==> src/rtl/fv_bank_req_initiator_pkg.sv <==
`default_nettype none
// +----------------------------------------------------------------------------+
// | Module   : fv_bank_req_initiator_pkg                                       |
// | Brief    : Shared widths, FSM encoding and bank-controller packet types.   |
// | Revision : 1.0 - initial release                                           |
// +----------------------------------------------------------------------------+
package fv_bank_req_initiator_pkg;

    localparam int NUM_EDGE_PE    = 4;
    localparam int PE_TAG_W       = $clog2(NUM_EDGE_PE);
    localparam int FV_BW          = 32;
    localparam int MAX_NODE_ID    = 64;
    localparam int NODE_ID_W      = $clog2(MAX_NODE_ID);
    localparam int LINES_PER_NODE = 8;
    localparam int LINE_CNT_W     = $clog2(LINES_PER_NODE + 1);
    localparam int LINE_IDX_W     = $clog2(LINES_PER_NODE);

    typedef logic [1:0] state_t;
    localparam state_t C_ST_IDLE     = 2'd0;
    localparam state_t C_ST_WR_BURST = 2'd1;
    localparam state_t C_ST_RD_ISSUE = 2'd2;
    localparam state_t C_ST_RD_WAIT  = 2'd3;

    typedef struct packed {
        logic                 valid;
        logic                 rd_wr;
        logic                 wr_eos;
        logic [NODE_ID_W-1:0] Node_id;
        logic [PE_TAG_W-1:0]  PE_tag;
        logic [FV_BW-1:0]     data;
    } req2output_sram_bank_t;

    typedef struct packed {
        logic                sos;
        logic                eos;
        logic [FV_BW-1:0]    FV_data;
        logic [PE_TAG_W-1:0] PE_tag;
    } fv_bank_cntl2edge_pe_t;

endpackage
`default_nettype wire

==> src/rtl/fv_bank_req_initiator_rr_arbiter.sv <==
`default_nettype none
// +----------------------------------------------------------------------------+
// | Module   : fv_rr_arbiter                                                   |
// | Brief    : One-hot round-robin arbiter; search starts after the last grant.|
// | Revision : 1.0 - initial release                                           |
// +----------------------------------------------------------------------------+
module fv_rr_arbiter #(
    parameter int N     = 4,
    parameter int IDX_W = $clog2(N)
) (
    input  logic             clk,
    input  logic             rst,
    input  logic [N-1:0]     i_req,
    input  logic             i_advance,
    output logic [N-1:0]     o_gnt,
    output logic [IDX_W-1:0] o_gnt_idx,
    output logic             o_gnt_valid
);

    logic [IDX_W-1:0] r_ptr;

    always_comb begin
        logic [IDX_W-1:0] w_cand;
        w_cand      = '0;
        o_gnt_idx   = '0;
        o_gnt_valid = 1'b0;
        for (int k = 0; k < N; k++) begin
            w_cand = IDX_W'((int'(r_ptr) + k) % N);
            if (!o_gnt_valid && i_req[w_cand]) begin
                o_gnt_valid = 1'b1;
                o_gnt_idx   = w_cand;
            end
        end
        for (int i = 0; i < N; i++) begin
            o_gnt[i] = o_gnt_valid && (o_gnt_idx == IDX_W'(i));
        end
    end

    always_ff @(posedge clk or posedge rst) begin
        if (rst) begin
            r_ptr <= '0;
        end else if (i_advance && o_gnt_valid) begin
            r_ptr <= (o_gnt_idx == IDX_W'(N - 1)) ? '0 : o_gnt_idx + IDX_W'(1);
        end
    end

endmodule
`default_nettype wire

==> src/rtl/fv_bank_req_initiator.sv <==
`default_nettype none
// +----------------------------------------------------------------------------+
// | Module   : fv_bank_req_initiator                                           |
// | Brief    : Buffers node write-back bursts, arbitrates them against Edge PE |
// |            reads and drives the FV bank controller request packet.         |
// | Revision : 1.0 - initial release                                           |
// +----------------------------------------------------------------------------+
module fv_bank_req_initiator
    import fv_bank_req_initiator_pkg::*;
(
    input  logic                             clk,
    input  logic                             reset,
    input  logic                             update_phase,
    input  logic                             wb_valid,
    output logic                             wb_ready,
    input  logic [NODE_ID_W-1:0]             wb_node_id,
    input  logic [FV_BW-1:0]                 wb_data,
    input  logic                             wb_last,
    input  logic [NUM_EDGE_PE-1:0]           rd_req_valid,
    input  logic [NUM_EDGE_PE*NODE_ID_W-1:0] rd_req_node_id,
    output logic [NUM_EDGE_PE-1:0]           rd_grant,
    output logic [NUM_EDGE_PE-1:0]           rd_done,
    output req2output_sram_bank_t            req_pkt,
    input  fv_bank_cntl2edge_pe_t            rd_rsp,
    output logic                             busy,
    output logic                             err
);

    state_t                r_state;
    logic [FV_BW-1:0]      r_buf [LINES_PER_NODE];
    logic [LINE_CNT_W-1:0] r_count;
    logic [LINE_IDX_W-1:0] r_idx;
    logic [NODE_ID_W-1:0]  r_wb_node_id;
    logic [NODE_ID_W-1:0]  r_rd_node_id;
    logic [PE_TAG_W-1:0]   r_rd_tag;
    logic                  r_burst_complete;
    logic                  r_rd_first;
    logic                  r_err;

    logic                   w_ready_core;
    logic                   w_wb_fire;
    logic [LINE_CNT_W-1:0]  w_count_nxt;
    logic                   w_can_issue;
    logic                   w_grant_wr;
    logic                   w_grant_rd;
    logic                   w_last_beat;
    logic [NUM_EDGE_PE-1:0] w_arb_gnt;
    logic [PE_TAG_W-1:0]    w_arb_idx;
    logic                   w_arb_valid;
    logic [NODE_ID_W-1:0]   w_rd_node;
    logic                   w_unused_rsp;

    fv_rr_arbiter #(
        .N     (NUM_EDGE_PE),
        .IDX_W (PE_TAG_W)
    ) u_rr_arbiter (
        .clk         (clk),
        .rst         (reset),
        .i_req       (rd_req_valid),
        .i_advance   (w_grant_rd),
        .o_gnt       (w_arb_gnt),
        .o_gnt_idx   (w_arb_idx),
        .o_gnt_valid (w_arb_valid)
    );

    // Read-return payload goes straight to the PEs; only framing and tag matter here.
    assign w_unused_rsp = ^{rd_rsp.FV_data, w_arb_gnt};

    assign w_ready_core = (r_state != C_ST_WR_BURST) && !r_burst_complete
                          && (r_count < LINE_CNT_W'(LINES_PER_NODE));
    assign wb_ready     = w_ready_core && !reset;
    assign w_wb_fire    = wb_valid && w_ready_core;
    assign w_count_nxt  = r_count + LINE_CNT_W'(1);

    // When both a finished burst and a read are waiting, r_rd_first decides and then flips.
    assign w_can_issue = (r_state == C_ST_IDLE) && update_phase;
    assign w_grant_wr  = w_can_issue && r_burst_complete && (!w_arb_valid || !r_rd_first);
    assign w_grant_rd  = w_can_issue && w_arb_valid && !w_grant_wr;
    assign w_last_beat = (r_state == C_ST_WR_BURST)
                         && ((LINE_CNT_W'(r_idx) + LINE_CNT_W'(1)) == r_count);

    always_comb begin
        w_rd_node = '0;
        for (int i = 0; i < NUM_EDGE_PE; i++) begin
            if (w_arb_idx == PE_TAG_W'(i)) begin
                w_rd_node = rd_req_node_id[i*NODE_ID_W +: NODE_ID_W];
            end
        end
    end

    always_ff @(posedge clk) begin
        if (w_wb_fire) begin
            r_buf[r_count[LINE_IDX_W-1:0]] <= wb_data;
        end
    end

    always_ff @(posedge clk or posedge reset) begin
        if (reset) begin
            r_state          <= C_ST_IDLE;
            r_count          <= '0;
            r_idx            <= '0;
            r_wb_node_id     <= '0;
            r_rd_node_id     <= '0;
            r_rd_tag         <= '0;
            r_burst_complete <= 1'b0;
            r_rd_first       <= 1'b0;
            r_err            <= 1'b0;
        end else begin
            if (w_wb_fire) begin
                if (r_count == '0) begin
                    r_wb_node_id <= wb_node_id;
                end
                r_count <= w_count_nxt;
                if (wb_last || (w_count_nxt == LINE_CNT_W'(LINES_PER_NODE))) begin
                    r_burst_complete <= 1'b1;
                end
                if (!wb_last && (w_count_nxt == LINE_CNT_W'(LINES_PER_NODE))) begin
                    r_err <= 1'b1;
                end
            end
            if ((r_state == C_ST_RD_WAIT) && (rd_rsp.sos || rd_rsp.eos)
                && (rd_rsp.PE_tag != r_rd_tag)) begin
                r_err <= 1'b1;
            end
            if (w_can_issue && r_burst_complete && w_arb_valid) begin
                r_rd_first <= !r_rd_first;
            end
            case (r_state)
                C_ST_IDLE: begin
                    if (w_grant_wr) begin
                        r_state <= C_ST_WR_BURST;
                        r_idx   <= '0;
                    end else if (w_grant_rd) begin
                        r_state      <= C_ST_RD_ISSUE;
                        r_rd_tag     <= w_arb_idx;
                        r_rd_node_id <= w_rd_node;
                    end
                end
                C_ST_WR_BURST: begin
                    if (w_last_beat) begin
                        r_state          <= C_ST_IDLE;
                        r_count          <= '0;
                        r_burst_complete <= 1'b0;
                        r_idx            <= '0;
                    end else begin
                        r_idx <= r_idx + LINE_IDX_W'(1);
                    end
                end
                C_ST_RD_ISSUE: r_state <= C_ST_RD_WAIT;
                C_ST_RD_WAIT: begin
                    if (rd_rsp.eos) begin
                        r_state <= C_ST_IDLE;
                    end
                end
                default: r_state <= C_ST_IDLE;
            endcase
        end
    end

    // Node_id/PE_tag stay on the read target while waiting; the controller addresses from them.
    always_comb begin
        req_pkt         = '0;
        req_pkt.Node_id = r_rd_node_id;
        req_pkt.PE_tag  = r_rd_tag;
        case (r_state)
            C_ST_WR_BURST: begin
                req_pkt.valid   = 1'b1;
                req_pkt.rd_wr   = 1'b1;
                req_pkt.wr_eos  = w_last_beat;
                req_pkt.Node_id = r_wb_node_id;
                req_pkt.data    = r_buf[r_idx];
            end
            C_ST_RD_ISSUE: req_pkt.valid = 1'b1;
            default: ;
        endcase
    end

    always_comb begin
        for (int i = 0; i < NUM_EDGE_PE; i++) begin
            rd_grant[i] = (r_state == C_ST_RD_ISSUE) && (r_rd_tag == PE_TAG_W'(i));
            rd_done[i]  = (r_state == C_ST_RD_WAIT) && rd_rsp.eos && (r_rd_tag == PE_TAG_W'(i));
        end
    end

    assign busy = (r_state != C_ST_IDLE) || (r_count != '0);
    assign err  = r_err;

endmodule
`default_nettype wire
==> config.mk <==
export PLATFORM = ihp-sg13g2
export DESIGN_NAME = fv_bank_req_initiator
export DESIGN_NICKNAME = d
export VERILOG_FILES = /design/src/rtl/fv_bank_req_initiator_pkg.sv /design/src/rtl/fv_bank_req_initiator_rr_arbiter.sv /design/src/rtl/fv_bank_req_initiator.sv
export SDC_FILE = /design/constraint.sdc
export NUM_CORES = 1
export LEC_CHECK = 0
export BUFFER_PORTS_ARGS = -buffer_cell sg13g2_buf_4
export CAP_MARGIN = 5
export CORE_ASPECT_RATIO = 0.8
export CORE_MARGIN = 22
export CORE_UTILIZATION = 50
export DETAILED_ROUTE_END_ITERATION = 8
export PLACE_DENSITY = 0.75
export SLEW_MARGIN = 10
export SYNTH_ARGS = -nofsm -noshare
export SYNTH_HDL_FRONTEND = slang
export SYNTH_SLANG_ARGS = --single-unit
==> constraint.sdc <==
create_clock -name clk -period 4.3 [get_ports clk]
set_input_delay 0.215 -clock clk [delete_from_list [all_inputs] [get_ports clk]]
set_output_delay 0.215 -clock clk [all_outputs]
set_load 0.05 [all_outputs]
==> impl_metrics.csv, run 1 <==
group,metric,value,unit
status,status,"finished, final reports clean",
floorplanning,rows,52,
synth,ys_seq_elements,284,
power_and_ir_drop,design_power_total,8.58,mW
setup_path,crit_buf_inv,4,
timing,drv_slew,0,
hold_path,hold_end,"err$_DFFE_PP0P_",
cells_and_area,diodes,0,
clock_network,cts_buffers,45,
setup_path,crit_top_cell,"buf_1",
hold_path,holdPathStages,2,
job,drv_cap,0,
floorplanning,start_util,50.4,%
timing,finalSetupViolCount,0,
global_routing,grt_usage,7.96,%
clock_network,clock_path_buffers,3,
setup_path,end_kind,"output port",
power_and_ir_drop,switching_share,20.3,%
timing,final.min_clock_period,2420,ps
timing,worst_slew_pin_slew,725,ps
hold_path,worstHoldPathType,"in -> reg",
detailed_routing,dr.pass1.iters,4,
timing,rsz0062_at_grt,"false",
cells_and_area,fillers,2209,
synth,yosysWarnings,1,
setup_path,r2r_start,"r_state[1]$_DFFE_PP0P_",
power_and_ir_drop,p_per_area,287,mW/mm2
placed_design,io_buffers,128,
timing,slew_headroom,71.1,%
floorplanning,die_area,0.0704,mm2
floorplanning,num_io_pins,161,
synth,syn-cell-area,0.0244,mm2
power_and_ir_drop,p_comb_share,23.1,%
timing,fin_skew,6.29,ps
global_routing,use_metal2,19.3,%
timing,fin_crit_sh,56.2,%
synth,synth.distinct_cells,31,
power_and_ir_drop,intPower,6.83,mW
setup_path,cpPeakStageDelay,430,ps
setup_path,reg2reg_to,"r_buf[6][4]$_DFFE_PP_",
clock_network,cts.clk_slew.worst_paths,20,ps
power_and_ir_drop,vdd_drop_max,2.56,mV
synth,postSynthCellCount,946,
timing,max_freq,0.414,GHz
setup_path,critPathRequiredTime,4090,ps
power_and_ir_drop,p_sw,1.75,mW
detailed_routing,viasPerCell,5.78,
global_routing,metal3_usage,13.2,%
detailed_routing,vias,7852,
global_routing,grt_pass1_vias,8951,
setup_path,cp.arrival,2200,ps
setup_path,worstSetupStartpointType,"flop",
floorplanning,core_area,0.0485,mm2
setup_path,r2r_cells,8,
setup_path,cp-startpoint,"r_idx[0]$_DFFE_PP0P_",
hold_path,worstHoldStart,"wb_last",
timing,timing_hold_violations_final,0,
setup_path,path_cells,"buf_2 > buf_1 > buf_1 > mux4_1 > nand2b_1 > a21oi_1 > buf_4",
placed_design,gp_congestion,0.538,
detailed_routing,drcViolationCount,0,
detailed_routing,drt-initial-drc-count,328,
cells_and_area,syn2layout_area_growth,22.2,%
floorplanning,die_w,291,um
global_routing,antenna_found_initial,0,
clock_network,htree_levels,3,
placed_design,hpwl,31200,um
floorplanning,die_h,242,um
setup_path,r2r_setup_slack,1980,ps
setup_path,crit_fanout,8,
setup_path,path_delay_family,"buffers and inverters",
clock_network,cts_hold_buf,0,
global_routing,grt.busiest_layer,"Metal2",
detailed_routing,antenna_left,0,
setup_path,critical_path_class,"reg -> out",
global_routing,grtUsagemetal4,0,%
clock_network,cts-root-buf,"buf_8",
synth,seq_area_frac_synth,57.0,%
global_routing,grt_pass1_wl,65600,um
cells_and_area,layout-drive-gt1-share,13.7,%
power_and_ir_drop,p_leak,1390,nW
setup_path,slowest_stage,"buf_1",
clock_network,ctsResizeCount,0,
global_routing,overflow,0,
synth,syn-mean-instance-area,25.8,um2
global_routing,grt_max_degree,9,
floorplanning,n_tap_cell,0,
clock_network,clock_sinks,284,
clock_network,cts_tree,"built",
synth,ys.flop_type,"dfrbpq_1",
detailed_routing,wl,42300,um
power_and_ir_drop,power.share.sequential,50.3,%
clock_network,post-cts-setup-buffer-count,0,
power_and_ir_drop,pwr-share-clk,26.5,%
clock_network,insertion_delay,300,ps
cells_and_area,nets,1462,
timing,drv_fanout,0,
timing,fin_tns_setup,0,ps
detailed_routing,routedWlPerCell,31.2,um
logic make-up (layout without fill, tap and decap cells):
group	after synthesis	in the layout	synth area share, %
compound gates	60	60	2.40
xor+xnor	9	9	0.535
buf+inv	113	270	3.95
flops	284	284	57.0
mux	345	345	31.3
other cells	1	256	0.0297
simple gates	134	134	4.77
cell usage after synthesis (6+ instances only):
| master | number | area [um2] |
|---|---|---|
| nand2_1 | 46 | 334 |
| mux4_1 | 70 | 2670 |
| nand2b_1 | 38 | 345 |
| buf_8 | 7 | 165 |
| inv_1 | 12 | 65.3 |
| dfrbpq_1 | 284 | 13900 |
| buf_2 | 21 | 191 |
| o21ai_1 | 10 | 90.7 |
| a21oi_1 | 40 | 363 |
| buf_1 | 71 | 515 |
| mux2_1 | 275 | 4990 |
| xnor2_1 | 7 | 102 |
| nor3_1 | 6 | 54.4 |
| nor2_1 | 14 | 102 |
worst register-to-register path: stages, from the launching register on:
cell,delay [ps]
dfrbpq_1,260
nand2b_2,180
nand3_1,170
or2_1,220
nor3_2,320
buf_2,280
buf_1,200
buf_1,320
mux2_1,240
area by class of cell:
cell class	instances	area [um2]	share of cell area, %
clock inverters	1	10.9	0.0365
repair buffers	208	2440	8.18
clock buffers	49	2030	6.79
tie cells	256	1860	6.22
flip-flops and latches	284	13900	46.6
multi-input cells	548	9540	31.9
inverters	12	65.3	0.219
layer usage:
layer,share of wire [%],wire length (um)
Metal5,0,0
Metal3,46,19300
Metal4,0.58,247
Metal2,54,22700
worst max-delay path by stage:
| stage | endpoint | slack (ps) | cells after the start |
|---|---|---|---|
| global placement | r_buf[5][31]$_DFFE_PP_ | 2020 | 6 |
| floorplan | req_pkt[25] | 2750 | 6 |
| detailed placement | r_buf[6][4]$_DFFE_PP_ | 1980 | 8 |
| CTS | req_pkt[8] | 1810 | 7 |
| global route | req_pkt[8] | 1690 | 7 |
| finish | req_pkt[8] | 1880 | 7 |
layout by cell type, fill, tap and decap left out:
cell	instances
a21o_1	5
a21oi_1	40
a221oi_1	4
a22oi_1	1
and2_1	1
and3_1	1
buf_1	78
buf_16	40
buf_2	2
buf_4	128
buf_8	9
dfrbpq_1	284
inv_1	12
inv_4	1
mux2_1	275
mux4_1	70
nand2_1	46
nand2b_1	38
nand2b_2	1
nand3_1	5
nand3b_1	4
nand4_1	2
nor2_1	14
nor2_2	2
nor2b_1	3
nor3_1	6
nor3_2	3
nor4_1	3
o21ai_1	10
or2_1	5
tiehi	256
xnor2_1	7
xor2_1	2
power groups by stage:
| stage | sequential [mW] | clock [mW] | combinational, mW |
|---|---|---|---|
| final | 4.32 | 2.28 | 1.98 |
| after global routing | 4.36 | 2.39 | 2.11 |
| after detailed placement | 4.35 | 0 | 1.99 |
| after global placement | 4.34 | 0 | 1.97 |
| after CTS | 4.32 | 2.30 | 2.00 |
| after floorplan | 4.28 | 0 | 1.64 |
registers in the layout, summed over array words and instances (netlist names):
name	count
r_count	4
r_rd_first	1
err	1
u_rr_arbiter.r_ptr	2
r_buf	256
r_idx	3
r_wb_node_id	6
r_burst_complete	1
r_rd_node_id	6
r_rd_tag	2
r_state	2
per-stage QoR:
| stage | hold slack [ps] | instances | cell area (um2) | setup slack (ps) | utilization [%] |
|---|---|---|---|---|---|
| floorplan | 268 | 1201 | 26300 | 2750 | - |
| CTS | 42.7 | 1358 | 29900 | 1810 | 61.6 |
| detailed placement | 293 | 1308 | 27800 | 1980 | 57.4 |
| finish | 68.6 | 1358 | 29900 | 1880 | 61.6 |
| global placement | 282 | 1308 | 27800 | 2020 | 57.4 |
| global route | 18.3 | 1358 | 29900 | 1690 | 61.6 |
Power figures use the tool's default switching activity.
==> run 2, diff against run 1 <==
==> constraint.sdc (replaced) <==
create_clock -name clk -period 2.51 [get_ports clk]
set_input_delay 0.1255 -clock clk [delete_from_list [all_inputs] [get_ports clk]]
set_output_delay 0.1255 -clock clk [all_outputs]
set_load 0.05 [all_outputs]
==> run 2 against run 1 <==
  * Worst hold slack got worse by 33 ps
  * Wire length fell by 2.3%
  * Worst setup slack got worse by 1400 ps
  * Cell area rose by 0.86%
  * Die area did not move
  * Cell count rose by 1.1%
  * Critical path type unchanged
  * Highest routed layer unchanged
==> impl_metrics.csv, run 2 (synthesized netlist as in run 1, its figures left out) <==
group,metric,value,unit
detailed_routing,drt-initial-drc-count,240,
setup_path,end_kind,"output port",
power_and_ir_drop,p_sw,2.99,mW
floorplanning,core_area,0.0485,mm2
clock_network,insertion_delay,310,ps
cells_and_area,layout-drive-gt1-share,14.4,%
job,drv_cap,0,
placed_design,post-place-cells,1314,
setup_path,worstSetupStartpointType,"flop",
hold_path,holdPathStages,2,
power_and_ir_drop,vdd_drop_max,13.4,mV
detailed_routing,vias,7977,
clock_network,clock_sinks,284,
detailed_routing,viasPerCell,5.81,
clock_network,htree_levels,3,
cells_and_area,diodes,0,
global_routing,grt_pass1_wl,63800,um
placed_design,dpl-instance-area,0.0279,mm2
power_and_ir_drop,p_per_area,489,mW/mm2
clock_network,cts.clk_slew.worst_paths,30,ps
timing,finalSetupViolCount,0,
timing,fin_skew,8.48,ps
setup_path,cpPeakStageDelay,400,ps
clock_network,cts_tree,"built",
timing,drv_fanout,0,
hold_path,worstHoldStart,"wb_data[11]",
detailed_routing,drcViolationCount,0,
timing,drv_slew,0,
floorplanning,num_io_pins,161,
setup_path,critical_path_class,"reg -> out",
cells_and_area,utilization,62.1,%
placed_design,io_buffers,128,
cells_and_area,stdcell_area,0.0301,mm2
detailed_routing,dr.pass1.iters,4,
cells_and_area,fin_cells,1373,
timing,timing_hold_violations_final,0,
cells_and_area,seq_area,0.0139,mm2
setup_path,reg2reg_to,"r_buf[5][5]$_DFFE_PP_",
hold_path,hold_end,"r_buf[2][11]$_DFFE_PP_",
cells_and_area,most-common-layout-cells,"dfrbpq_1 (284), mux2_1 (275), tiehi (256), buf_4 (131), buf_1 (72)",
cells_and_area,nets,1477,
placed_design,hpwl,30400,um
setup_path,r2r_setup_slack,580,ps
cells_and_area,largest_reg_flops,256,
cells_and_area,syn2layout_area_growth,23.3,%
setup_path,cp.arrival,1900,ps
floorplanning,start_util,50.4,%
setup_path,r2r_start,"r_state[1]$_DFFE_PP0P_",
floorplanning,n_tap_cell,0,
global_routing,overflow,0,
setup_path,crit_fanout,8,
setup_path,slowest_stage,"buf_1",
cells_and_area,final_common_cell,"dfrbpq_1",
detailed_routing,metal2Wirelength,22200,um
setup_path,path_cells,"buf_1 > buf_1 > mux4_1 > nand2b_1 > a21oi_1 > buf_4",
timing,final.min_clock_period,2030,ps
placed_design,gp_congestion,0.539,
floorplanning,die_w,291,um
setup_path,crit_top_cell,"buf_1",
timing,worst_slew_pin_slew,620,ps
power_and_ir_drop,pwr-share-clk,26.5,%
timing,max_freq,0.493,GHz
clock_network,post-cts-setup-buffer-count,0,
power_and_ir_drop,p_comb_share,23.2,%
global_routing,grt_pass1_vias,9025,
timing,slew_headroom,75.3,%
timing,fin_tns_setup,0,ps
setup_path,critPathRequiredTime,2380,ps
hold_path,worstHoldPathType,"in -> reg",
detailed_routing,metal3_wirelength,18900,um
clock_network,cts-root-buf,"buf_8",
cells_and_area,multi_input_area,0.00954,mm2
detailed_routing,antenna_left,0,
power_and_ir_drop,power.share.sequential,50.3,%
power_and_ir_drop,p_leak,1370,nW
setup_path,r2r_cells,5,
global_routing,grt_usage,7.72,%
clock_network,cts_buffers,45,
clock_network,clock_path_buffers,3,
global_routing,grt_max_degree,9,
floorplanning,rows,52,
status,status,"finished, final reports clean",
floorplanning,die_area,0.0704,mm2
timing,rsz0062_at_grt,"false",
detailed_routing,routedWlPerCell,30.1,um
power_and_ir_drop,intPower,11.7,mW
detailed_routing,routed-wl-metal4,200,um
timing,fin_crit_sh,80.9,%
floorplanning,die_h,242,um
detailed_routing,wl,41300,um
cells_and_area,fillers,2230,
global_routing,antenna_found_initial,0,
power_and_ir_drop,switching_share,20.3,%
-- run 2: power groups by stage --
stage               Combinational (mW)  Clock [mW]  Sequential (mW)
floorplan                         2.81           0             7.33
global placement                  3.37           0             7.44
detailed placement                3.41           0             7.46
CTS                               3.42        3.94             7.40
global route                      3.61        4.10             7.47
finish                            3.41        3.91             7.40
-- run 2: how the worst max path moves through the flow --
stage	start	to	slack, ps	depth (start not counted)
after global placement	r_state[1]$_DFFE_PP0P_	r_buf[5][2]$_DFFE_PP_	640	5
after detailed placement	r_state[1]$_DFFE_PP0P_	r_buf[5][2]$_DFFE_PP_	590	5
final	r_idx[0]$_DFFE_PP0P_	req_pkt[12]	480	6
after global routing	r_idx[0]$_DFFE_PP0P_	req_pkt[12]	320	6
after floorplan	r_idx[0]$_DFFE_PP0P_	req_pkt[25]	1050	6
after CTS	r_idx[0]$_DFFE_PP0P_	req_pkt[12]	410	6
-- run 2: layout make-up --
type / instances / area share, %
clock buffer: 49 / 6.73
clock inverter: 1 / 0.0362
inverter: 12 / 0.217
multi-input combinational: 548 / 31.7
sequential: 284 / 46.2
tie: 256 / 6.17
timing repair buffer: 223 / 8.97
-- run 2: timing repair --
action,4_1_cts,5_1_grt
endpoints found under the setup margin,0,0
endpoints found under the hold margin,7,2
gates resized for setup,0,0
hold buffers,7,2
-- run 2: critical path: cells and delay by family, from the launching register on --
family / cells / cell delay (ps)
compound gates: 1 / 110
buf+inv: 3 / 840
flops: 1 / 300
mux: 1 / 260
simple gates: 1 / 60
-- run 2: metrics by stage --
| stage | hold WS (ps) | total power, mW | setup slack [ps] |
|---|---|---|---|
| 6_report | 35.9 | 14.7 | 480 |
| 4_1_cts | 3.96 | 14.8 | 410 |
| 3_3_place_gp | 286 | 10.8 | 643 |
| 2_1_floorplan | 207 | 10.1 | 1050 |
| 5_1_grt | 0.138 | 15.2 | 316 |
| 3_5_place_dp | 287 | 10.9 | 591 |
-- run 2: metal layers --
metal   vias up  global-route usage, %  share of wire (%)
Metal4        0                      0               0.48
Metal2     3635                   18.4                 54
Metal1     4295                      -                  -
Metal3       47                   13.1                 46
Metal5        -                      0                  0
